<file path="src/rtl/accel_pkg.sv">
// rtl/accel_pkg.sv - shared FSM encoding and width defaults for the neuron accumulator
// Contents:
//    ACC_BITS_DEFAULT  default signed accumulator / result width
//    LEN_BITS_DEFAULT  default width of the term-count and neuron-count fields
//    acc_state_t       layer FSM state encoding (IDLE, ACCUM, DRAIN)
package accel_pkg;

   localparam int ACC_BITS_DEFAULT = 36;
   localparam int LEN_BITS_DEFAULT = 10;

   typedef enum logic [1:0] {
      ST_IDLE  = 2'd0,
      ST_ACCUM = 2'd1,
      ST_DRAIN = 2'd2
   } acc_state_t;

endpackage

</file>
<file path="src/rtl/sat_adder.sv">
// rtl/sat_adder.sv - signed accumulator plus signed addend, saturating to the accumulator range
// Ports:
//    i_acc   [ACC_BITS-1:0]  signed running sum
//    i_add   [IN_BITS-1:0]   signed addend, sign-extended internally
//    o_sum   [ACC_BITS-1:0]  saturated sum
//    o_clip                  high when the true sum lay outside the accumulator range
module sat_adder #(
   parameter int IN_BITS  = 27,
   parameter int ACC_BITS = 36
) (
   input  logic signed [ACC_BITS-1:0] i_acc,
   input  logic signed [IN_BITS-1:0]  i_add,
   output logic signed [ACC_BITS-1:0] o_sum,
   output logic                       o_clip
);

   // One guard bit is enough: |i_add| is always below the accumulator range.
   localparam int W = ACC_BITS + 1;
   localparam logic [ACC_BITS-1:0] SAT_MAX = {1'b0, {(ACC_BITS-1){1'b1}}};
   localparam logic [ACC_BITS-1:0] SAT_MIN = {1'b1, {(ACC_BITS-1){1'b0}}};

   logic [W-1:0] w_acc_ext;
   logic [W-1:0] w_add_ext;
   logic [W-1:0] w_raw;

   assign w_acc_ext = {i_acc[ACC_BITS-1], i_acc};
   assign w_add_ext = {{(W-IN_BITS){i_add[IN_BITS-1]}}, i_add};
   assign w_raw     = w_acc_ext + w_add_ext;

   // Guard bit disagreeing with the result sign bit means the sum left the range.
   assign o_clip = w_raw[W-1] ^ w_raw[W-2];
   assign o_sum  = o_clip ? (w_raw[W-1] ? SAT_MIN : SAT_MAX) : w_raw[ACC_BITS-1:0];

endmodule

</file>
<file path="src/rtl/neuron_accumulator.sv">
// rtl/neuron_accumulator.sv - per-neuron saturating sum of streamed products for one layer
// Ports:
//    clk_pll, rst_n       clock, asynchronous active-low reset
//    start                layer start pulse (honoured in IDLE with nonzero terms/neurons)
//    terms, neurons       products per neuron, neurons per layer (sampled on start)
//    in_data, in_valid    signed product stream, no backpressure
//    out_data, out_valid, out_ready   neuron result handshake
//    busy, done           layer active, one-cycle end-of-layer pulse
//    overrun, sat         sticky result-lost and saturation flags
module neuron_accumulator
   import accel_pkg::*;
#(
   parameter int NUM_OF_BITS = 27,
   parameter int ACC_BITS    = ACC_BITS_DEFAULT,
   parameter int LEN_BITS    = LEN_BITS_DEFAULT
) (
   input  logic                       clk_pll,
   input  logic                       rst_n,
   input  logic                       start,
   input  logic [LEN_BITS-1:0]        terms,
   input  logic [LEN_BITS-1:0]        neurons,
   input  logic signed [NUM_OF_BITS-1:0] in_data,
   input  logic                       in_valid,
   output logic signed [ACC_BITS-1:0] out_data,
   output logic                       out_valid,
   input  logic                       out_ready,
   output logic                       busy,
   output logic                       done,
   output logic                       overrun,
   output logic                       sat
);

   acc_state_t r_state;
   acc_state_t w_state_next;

   logic [LEN_BITS-1:0]        r_terms;
   logic [LEN_BITS-1:0]        r_neurons;
   logic [LEN_BITS-1:0]        r_term_cnt;
   logic [LEN_BITS-1:0]        r_neuron_cnt;
   logic signed [ACC_BITS-1:0] r_acc;
   logic signed [ACC_BITS-1:0] r_out_data;
   logic                       r_out_valid;
   logic                       r_done;
   logic                       r_overrun;
   logic                       r_sat;

   logic signed [ACC_BITS-1:0] w_sum;
   logic w_clip;
   logic w_start_ok;
   logic w_prod;
   logic w_last_term;
   logic w_last_neuron;
   logic w_xfer;
   logic w_drain_exit;

   sat_adder #(
      .IN_BITS  (NUM_OF_BITS),
      .ACC_BITS (ACC_BITS)
   ) u_sat_adder (
      .i_acc  (r_acc),
      .i_add  (in_data),
      .o_sum  (w_sum),
      .o_clip (w_clip)
   );

   assign w_start_ok    = (r_state == ST_IDLE) && start && (terms != '0) && (neurons != '0);
   assign w_prod        = (r_state == ST_ACCUM) && in_valid;
   // Counters run 0..count-1, so a full-scale count never wraps.
   assign w_last_term   = w_prod && (r_term_cnt == r_terms - LEN_BITS'(1));
   assign w_last_neuron = (r_neuron_cnt == r_neurons - LEN_BITS'(1));
   assign w_xfer        = r_out_valid && out_ready;
   assign w_drain_exit  = (r_state == ST_DRAIN) && (!r_out_valid || out_ready);

   // State register
   always_ff @(posedge clk_pll or negedge rst_n) begin
      if (!rst_n) begin
         r_state <= ST_IDLE;
      end else begin
         r_state <= w_state_next;
      end
   end

   // Next-state logic
   always_comb begin
      w_state_next = r_state;
      case (r_state)
         ST_IDLE:  if (w_start_ok) w_state_next = ST_ACCUM;
         ST_ACCUM: if (w_last_term && w_last_neuron) w_state_next = ST_DRAIN;
         ST_DRAIN: if (w_drain_exit) w_state_next = ST_IDLE;
         default:  w_state_next = ST_IDLE;
      endcase
   end

   // Outputs
   always_comb begin
      busy      = (r_state != ST_IDLE);
      done      = r_done;
      out_data  = r_out_data;
      out_valid = r_out_valid;
      overrun   = r_overrun;
      sat       = r_sat;
   end

   // Datapath: accumulator, counters, result register and sticky flags
   always_ff @(posedge clk_pll or negedge rst_n) begin
      if (!rst_n) begin
         r_terms      <= '0;
         r_neurons    <= '0;
         r_term_cnt   <= '0;
         r_neuron_cnt <= '0;
         r_acc        <= '0;
         r_out_data   <= '0;
         r_out_valid  <= 1'b0;
         r_done       <= 1'b0;
         r_overrun    <= 1'b0;
         r_sat        <= 1'b0;
      end else begin
         r_done <= w_drain_exit;

         if (w_start_ok) begin
            r_terms      <= terms;
            r_neurons    <= neurons;
            r_acc        <= '0;
            r_term_cnt   <= '0;
            r_neuron_cnt <= '0;
            r_overrun    <= 1'b0;
            r_sat        <= 1'b0;
         end else if (w_prod) begin
            if (w_clip) r_sat <= 1'b1;
            if (w_last_term) begin
               // Clear now so the next product starts a fresh neuron without a bubble.
               r_acc        <= '0;
               r_term_cnt   <= '0;
               r_neuron_cnt <= r_neuron_cnt + LEN_BITS'(1);
            end else begin
               r_acc      <= w_sum;
               r_term_cnt <= r_term_cnt + LEN_BITS'(1);
            end
         end

         // A new result always wins over a same-edge transfer; it only counts
         // as lost when the held result was never taken.
         if (w_last_term) begin
            r_out_data  <= w_sum;
            r_out_valid <= 1'b1;
            if (r_out_valid && !out_ready) r_overrun <= 1'b1;
         end else if (w_xfer) begin
            r_out_valid <= 1'b0;
         end
      end
   end

endmodule

</file>
<file path="config.mk">
export PLATFORM = ihp-sg13g2
export DESIGN_NAME = neuron_accumulator
export DESIGN_NICKNAME = d
export VERILOG_FILES = /design/src/rtl/accel_pkg.sv /design/src/rtl/sat_adder.sv /design/src/rtl/neuron_accumulator.sv
export SDC_FILE = /design/constraint.sdc
export NUM_CORES = 1
export LEC_CHECK = 0
export ABC_AREA = 1
export BUFFER_PORTS_ARGS = -buffer_cell sg13g2_buf_2
export CAP_MARGIN = 25
export CORE_ASPECT_RATIO = 0.9
export CORE_MARGIN = 20
export CORE_UTILIZATION = 60
export DETAILED_ROUTE_END_ITERATION = 16
export PLACE_DENSITY = 0.83
export SLEW_MARGIN = 20
export SYNTH_ARGS = -nofsm -noshare
export SYNTH_HDL_FRONTEND = slang
export SYNTH_SLANG_ARGS = --single-unit
</file>
<file path="constraint.sdc">
create_clock -name clk_pll -period 5.4 [get_ports clk_pll]
set_input_delay 1.08 -clock clk_pll [delete_from_list [all_inputs] [get_ports clk_pll]]
set_output_delay 1.08 -clock clk_pll [all_outputs]
set_load 0.02 [all_outputs]
</file>
==> summary.md, run 1 <==
| Metric | Value |
|---|---|
| Outcome | `complete, but fails checks` |
| Failing checks | `max-fanout violations` |
| Final Hold Viols | `0` |
| Final core occ | `72.11%` |
| Setup TNS | `0 ps` |
| Initial antenna violation count | `0` |
| CTS Root Cell | `buf_8` |
| I/O Buffers | `92` |
| CP max stage delay | `270 ps` |
| Die outline width | `201.5 µm` |
| Crit path DAT | `4030 ps` |
| Hold path endpoint | `done$_DFF_PN0_` |
| First-pass GRT wire length | `39650 µm` |
| Total die area | `37350 µm²` |
| PwrDens | `275.9 nW/µm²` |
| Reg clk slew, reported paths | `20 ps` |
| P_leak | `517.3 nW` |
| Clock buffer depth | `3` |
| Commonest non-fill, non-tap cells in the layout | `nand2_2, nand2_1, dfrbpq_1` |
| Post-Route WL | `24870 µm` |
| Hold WC Path Type | `reg -> reg` |
| Fin worst setup slack | `1620 ps` |
| Fin crit share | `70.01%` |
| I/O Pins | `93` |
| RSZ-0062 raised after global routing | `false` |
| FF+latch count, synth | `118` |
| Htree depth | `5` |
| # Taps | `0` |
| Pin count of the biggest net entering global routing | `17` |
| Slowest cell on crit path | `buf_1` |
| Hold Crit Depth | `1` |
| Post-CTS Resized | `0` |
| Syn Std Cell Area | `14090 µm²` |
| Hold_buf cts | `0` |
| DR DRC count | `0` |
| Warnings, synthesis | `1` |
| Final net count | `1188` |
| Min cycle time layout | `3780 ps` |
| Max Cap Viol | `0` |
| R2r startpoint | `r_acc[0]$_DFFE_PN0P_` |
| Initial core utilization | `62.44%` |
| Setup CP Type | `in -> reg` |
| Worst skew pair latency | `370 ps` |
| Final ANT Viol Nets | `0` |
| Seq/Total Area, Yosys | `41.04%` |
| Via count | `6208` |
| Multi-input gate area | `7216 µm²` |
| Worst Max-Slew Pin Slew | `301.8 ps` |
| Post-CTS Setup Bufs | `0` |
| Worst reg2reg setup slack | `2180 ps` |
| Max-slew headroom | `87.96%` |
| Final-report setup violation count | `0` |
| Chip height | `185.4 µm` |
| Area growth syn-to-layout | `15.48%` |
| Synthesized area per cell | `14.63 µm²` |
| Post-synth top flop | `dfrbpq_1` |
| Reg area | `5781 µm²` |
| Synth Instances | `963` |
| Max-fanout violation count | `1` |
| Vias per cell | `5.427` |
| Unique cell type count in the Yosys netlist | `36` |
| # rows | `37` |
| Fillers | `1054` |
| Worst Path Max Fanout | `8` |
| Core area | `22560 µm²` |
| Maximum VDD drop | `5.471 mV` |
| Hold Path Origin | `r_state[0]$_DFFE_PN0P_` |
| GPL Wtd Cong | `0.5192` |
| Reg2reg end | `r_acc[14]$_DFFE_PN0P_` |
| Iter 0 DRT Violations | `280` |
| Crit start category | `input pin` |
| First-pass iteration count of the detailed router | `4` |
| Antenna cells | `0` |
| Clock skew | `14.16 ps` |
| Overall Global Routing Usage | `9.044%` |
| Most numerous cell on the critical path | `nand2_2` |
| Worst r2r path cells | `39` |
| Per-cell routed wire length | `21.74 µm` |
| Layout cell share with drive strength beyond 1 | `33.04%` |
| Fmax | `264.5 MHz` |
| CP required | `5650 ps` |
| Setup Slack @ Placement | `1337 ps` |
| Global route total overflow | `0` |
| Vias in the first global route | `6402` |
| CTS Buf Count | `49` |
| Crit end category | `register` |
| CTS tree | `done` |
| Clk sinks | `118` |
| Commonest non-fill, non-tap cell in the layout | `nand2_2` |
| Slew Viols, Final | `0` |
| Syn nets | `1015` |
| Post-DP HPWL | `18690 µm` |
worst max-delay path: cells and delay by family:
kind,cells,cell delay [ps]
AO/OA/AOI/OAI,1,160
buffers and inverters,4,800
AND/OR/NAND/NOR,35,2000
power breakdown:
part	internal, mW	switching [mW]
combinational	0.612	0.858
clock	0.882	0.353
sequential	1.63	0.153
synthesized netlist by cell type (4+ instances only):
master / n / share of area, %
nor2b_1: 9 / 0.58
buf_16: 6 / 1.9
nand2b_2: 4 / 0.41
nand3_1: 24 / 1.5
a21o_1: 5 / 0.45
nand2_2: 221 / 17
or2_2: 7 / 0.54
buf_8: 11 / 1.8
dfrbpq_1: 118 / 41
nand2b_1: 13 / 0.84
buf_1: 9 / 0.46
or2_1: 4 / 0.26
nand2_1: 182 / 9.4
and2_1: 4 / 0.26
nor3_1: 25 / 1.6
nor4_1: 8 / 0.62
mux2_1: 16 / 2.1
a21oi_1: 23 / 1.5
xnor2_1: 43 / 4.4
nand4_1: 4 / 0.31
inv_1: 81 / 3.1
xor2_1: 22 / 2.3
nor2_1: 75 / 3.9
o21ai_1: 33 / 2.1
flip-flops by register name (all words and copies together), names as in the netlist:
register / cells
r_acc: 36
r_neuron_cnt: 10
done: 1
r_term_cnt: 10
sat: 1
overrun: 1
r_terms: 10
r_state: 2
out_data: 36
out_valid: 1
r_neurons: 10
final cells by class:
cell class,instances,area share (%)
multi-input combinational,734,44.36
timing repair buffer,151,7.764
inverter,82,2.755
clock inverter,10,0.3346
sequential,118,35.54
clock buffer,49,9.247
metrics by stage:
step | hold slack (ps) | cell area [µm²] | total power, mW | instances
2_1_floorplan | 236.8 | 14090 | 2.963 | 963
3_3_place_gp | 252.0 | 14710 | 3.205 | 1085
3_5_place_dp | 254.0 | 14710 | 3.240 | 1085
4_1_cts | 269.0 | 16270 | 4.503 | 1144
5_1_grt | 303.5 | 16270 | 4.723 | 1144
6_report | 263.6 | 16270 | 4.487 | 1144
how the worst max path moves through the flow:
stage	end	slack (ps)	cells after the start	start
3_5_place_dp	r_acc[14]$_DFFE_PN0P_	1340	40	in_data[0]
2_1_floorplan	out_data[14]$_DFFE_PN0P_	2220	38	in_data[0]
5_1_grt	r_acc[15]$_DFFE_PN0P_	1360	40	in_data[0]
4_1_cts	r_acc[14]$_DFFE_PN0P_	1650	40	in_data[0]
3_3_place_gp	out_data[16]$_DFFE_PN0P_	1410	40	in_data[0]
6_report	r_acc[14]$_DFFE_PN0P_	1620	40	in_data[0]
kinds of logic after synthesis:
group	after synthesis	share of synthesized area, %
DFF	118	41.04
xor gates and xnor gates	65	6.698
AOI/OAI and AO/OA	66	4.547
muxes	16	2.061
buffers and inverters	111	7.729
and+or+nand+nor	587	37.92
layer usage:
layer | wire [µm] | vias to the layer above | global-route usage (%)
Metal5 | 0 | - | 0
Metal4 | 477 | 0 | 0
Metal3 | 10610 | 84 | 14.25
Metal1 | - | 3450 | -
Metal2 | 13780 | 2674 | 22.81
(Power assumes the default switching activity.)
==> run 2: changes to the inputs <==
--- a/config.mk
+++ b/config.mk
@@ -5,7 +5,7 @@
 export SDC_FILE = /design/constraint.sdc
 export NUM_CORES = 1
 export LEC_CHECK = 0
-export ABC_AREA = 1
+export ABC_AREA = 0
 export BUFFER_PORTS_ARGS = -buffer_cell sg13g2_buf_2
 export CAP_MARGIN = 25
 export CORE_ASPECT_RATIO = 0.9
==> constraint.sdc (replaced) <==
create_clock -name clk_pll -period 3.56 [get_ports clk_pll]
set_input_delay 0.712 -clock clk_pll [delete_from_list [all_inputs] [get_ports clk_pll]]
set_output_delay 0.712 -clock clk_pll [all_outputs]
set_load 0.02 [all_outputs]
==> summary.md, run 2 <==
| Metric | Value |
|---|---|
| Reg clk slew, reported paths | `20 ps (about the same)` |
| Initial antenna violation count | `0 (unchanged)` |
| CP max stage delay | `280 ps (about the same)` |
| Layout cell share with drive strength beyond 1 | `13.35% (-20 points)` |
| Fillers | `1054 (unchanged)` |
| Crit path DAT | `2960 ps (-1070 ps)` |
| Synth area leaders | `dfrbpq_1, o21ai_1, nand2_1` |
| Htree depth | `5 (unchanged)` |
| Crit start category | `input pin` |
| I/O Buffers | `92 (unchanged)` |
| DR DRC count | `0 (unchanged)` |
| Total internal power | `4.081 mW (+31%)` |
| Tot Pwr | `5.731 mW (+28%)` |
| Worst Max-Slew Pin Slew | `445.0 ps (+143.2 ps)` |
| Post-Layout Cell Count | `1109 (-3.1%)` |
| Worst reg2reg setup slack | `980 ps (-1200 ps)` |
| Post-CTS Setup Bufs | `0 (unchanged)` |
| Post-Route WL | `30060 µm (+21%)` |
| Unique cell type count in the Yosys netlist | `32 (-11%)` |
| P_leak | `498.6 nW (-3.6%)` |
| Placed cell count | `1050 (-3.2%)` |
| Max-slew headroom | `82.25% (-5.7 points)` |
| Min cycle time layout | `2738 ps` |
| Setup CP Type | `in -> reg` |
| Final net count | `1153 (-2.9%)` |
| Slowest cell on crit path | `o21ai_1` |
| Area growth syn-to-layout | `16.05%` |
| Core area | `22560 µm² (unchanged)` |
| Worst Path Max Fanout | `7 (-1)` |
| Vias in the first global route | `7262 (+13%)` |
| Warnings, synthesis | `1 (unchanged)` |
| Fin crit share | `76.90%` |
| Final Hold Viols | `0 (unchanged)` |
| I/O Pins | `93 (unchanged)` |
| First-pass GRT wire length | `47390 µm (+20%)` |
| P_sw | `1.650 mW (+21%)` |
| Post-DP HPWL | `22600 µm (+21%)` |
| Worst skew pair latency | `370 ps (about the same)` |
| CP bufs+invs | `3 (-1)` |
| Failing checks | `max-fanout violations` |
| Seq pwr share | `40.5% (+0.8 points)` |
| Post-CTS Resized | `0 (unchanged)` |
| CTS Buf Count | `49 (unchanged)` |
| RSZ-0062 raised after global routing | `false` |
| Maximum VDD drop | `6.785 mV (+24%)` |
| Global route total overflow | `0 (unchanged)` |
| Max-fanout violation count | `1 (unchanged)` |
| Seq/Total Area, Yosys | `41.01% (about the same)` |
| Post-synth top flop | `dfrbpq_1` |
| Clock buffer depth | `3 (unchanged)` |
| Final-report setup violation count | `0 (unchanged)` |
| Setup Slack @ Placement | `617.8 ps (-719.6 ps)` |
| CTS tree | `done` |
| Sw frac | `28.79% (-1.6 points)` |
| Slew Viols, Final | `0 (unchanged)` |
| Total die area | `37370 µm² (about the same)` |
| Comb pwr share | `26.9% (-5.9 points)` |
| Max Cap Viol | `0 (unchanged)` |
| PwrDens | `350.4 nW/µm² (+27%)` |
| Antenna cells | `0 (unchanged)` |
| Commonest non-fill, non-tap cell in the layout | `dfrbpq_1` |
| Iter 0 DRT Violations | `490 (+75%)` |
| GPL Wtd Cong | `0.4917 (-5.3%)` |
| Area leader, netlist | `dfrbpq_1` |
| Synthesized area per cell | `14.52 µm² (-0.75%)` |
| Chip height | `185.4 µm (about the same)` |
| CTS Root Cell | `buf_8` |
| Outcome | `complete, but fails checks` |
| Fin worst setup slack | `822.2 ps (-797.5 ps)` |
| FF+latch count, synth | `118 (unchanged)` |
| Commonest non-fill, non-tap cells in the layout | `dfrbpq_1, nand2_1, o21ai_1` |
| Overall Global Routing Usage | `10.74% (+1.7 points)` |
| Count leader, synth | `dfrbpq_1` |
| CP delay by family, top | `compound AO/OA/AOI/OAI gates` |
| Final ANT Viol Nets | `0 (unchanged)` |
| Pin count of the biggest net entering global routing | `17 (unchanged)` |
| Yosys top cell area share | `41.01% (about the same)` |
| # rows | `37 (unchanged)` |
| Hold WC Path Type | `reg -> reg` |
| Top cells by count, synth | `dfrbpq_1, nand2_1, o21ai_1, nor2_1, a21oi_1` |
| # Taps | `0 (unchanged)` |
| Initial core utilization | `62.49% (about the same)` |
| Fmax | `365.3 MHz` |
| Syn nets | `1023 (+0.79%)` |
| Vias per cell | `6.540 (+21%)` |
| CP Cell Sequence | `buf_2 > xor2_1 > and4_1 > nand3_1 > a21o_1 > o21ai_1 > a21o_1 > a21oi_1 > nor3_1 > buf_1 > buf_1 > a21oi_1 > o21ai_1` |
| Hold_buf cts | `0 (unchanged)` |
| Clock network power share | `32.6% (+5.1 points)` |
| Per-cell routed wire length | `27.11 µm (+25%)` |
| Die outline width | `201.6 µm (about the same)` |
| Clk sinks | `118 (unchanged)` |
| CP required | `3780 ps (-1870 ps)` |
| Via count | `7253 (+17%)` |
| Syn Std Cell Area | `14100 µm² (about the same)` |
| Crit end category | `register` |
| First-pass iteration count of the detailed router | `5 (+1)` |
| Synth Instances | `971 (+0.83%)` |
| Clock skew | `14.20 ps (+0.04010 ps)` |
| Setup TNS | `0 ps (unchanged)` |
-- run 2: changes by cell type after synthesis, moves of 14 or more --
cell	before	now
inv_1	81	39
xor2_1	22	38
nand2_2	221	0
a21o_1	5	26
o21ai_1	33	103
a21oi_1	23	79
buf_1	9	65
and2_1	4	22
nand2_1	182	105
a221oi_1	2	17
nand3_1	24	38
-- run 2: stage by stage --
stage / utilization, % / hold WS (ps) / instance area (µm²)
6_report: 72.52 / 286.4 / 16360
5_1_grt: 72.52 / 298.2 / 16360
4_1_cts: 72.52 / 285.7 / 16360
3_5_place_dp: 65.61 / 277.0 / 14800
3_3_place_gp: 65.61 / 277.0 / 14800
2_1_floorplan: - / 289.3 / 14100
-- run 2: final timing paths --
kind,from,endpoint,cells after the start
max,in_data[20],r_acc[5]$_DFFE_PN0P_,13
min,out_data[12]$_DFFE_PN0P_,out_data[12]$_DFFE_PN0P_,2
max reg2reg,r_acc[17]$_DFFE_PN0P_,r_acc[5]$_DFFE_PN0P_,12
min reg2reg,out_data[12]$_DFFE_PN0P_,out_data[12]$_DFFE_PN0P_,2
max in group asynchronous,rst_n,r_acc[1]$_DFFE_PN0P_,5
min in group asynchronous,rst_n,r_terms[3]$_DFFE_PN0P_,1
-- run 2: layout make-up --
type                            instances  area [µm²]  area share (%)
Clock buffer                           49        1504           9.195
Timing Repair Buffer                  159        1323           8.086
Sequential cell                       118        5781           35.34
Clock inverter                         10       54.43          0.3327
Multi-Input combinational cell        734        7484           45.75
Inverter                               39       212.3           1.298
-- run 2: cell families (layout without fill, tap and decap cells) --
logic type	after synthesis	after routing	share of synthesized area, %
buf+inv	119	257	5.895
flops	118	118	41.01
simple gates	381	381	23.70
mux	27	27	3.475
compound gates	237	237	16.76
xor+xnor	89	89	9.165
-- run 2: worst reg2reg max path, stage by stage, from the launching register on --
cell	delay [ps]
dfrbpq_1	270
xor2_1	210
and4_1	240
nand3_1	100
a21o_1	130
o21ai_1	280
a21o_1	240
a21oi_1	150
nor3_1	160
buf_1	200
buf_1	200
a21oi_1	110
o21ai_1	160
-- run 2: metal layers --
layer	vias up	wire length, µm	global-route usage, %
Metal1	3688	-	-
Metal2	3327	15220	25.93
Metal3	230	13640	17.79
Metal4	8	1122	0.03565
Metal5	-	84	0
-- run 2: power groups by stage --
stage / Combinational [mW] / Sequential [mW] / Clock [mW]
final: 1.54 / 2.32 / 1.87
after global routing: 1.70 / 2.34 / 1.94
after floorplan: 1.30 / 2.17 / 0
after CTS: 1.51 / 2.31 / 1.88
after detailed placement: 1.47 / 2.32 / 0
after global placement: 1.44 / 2.31 / 0
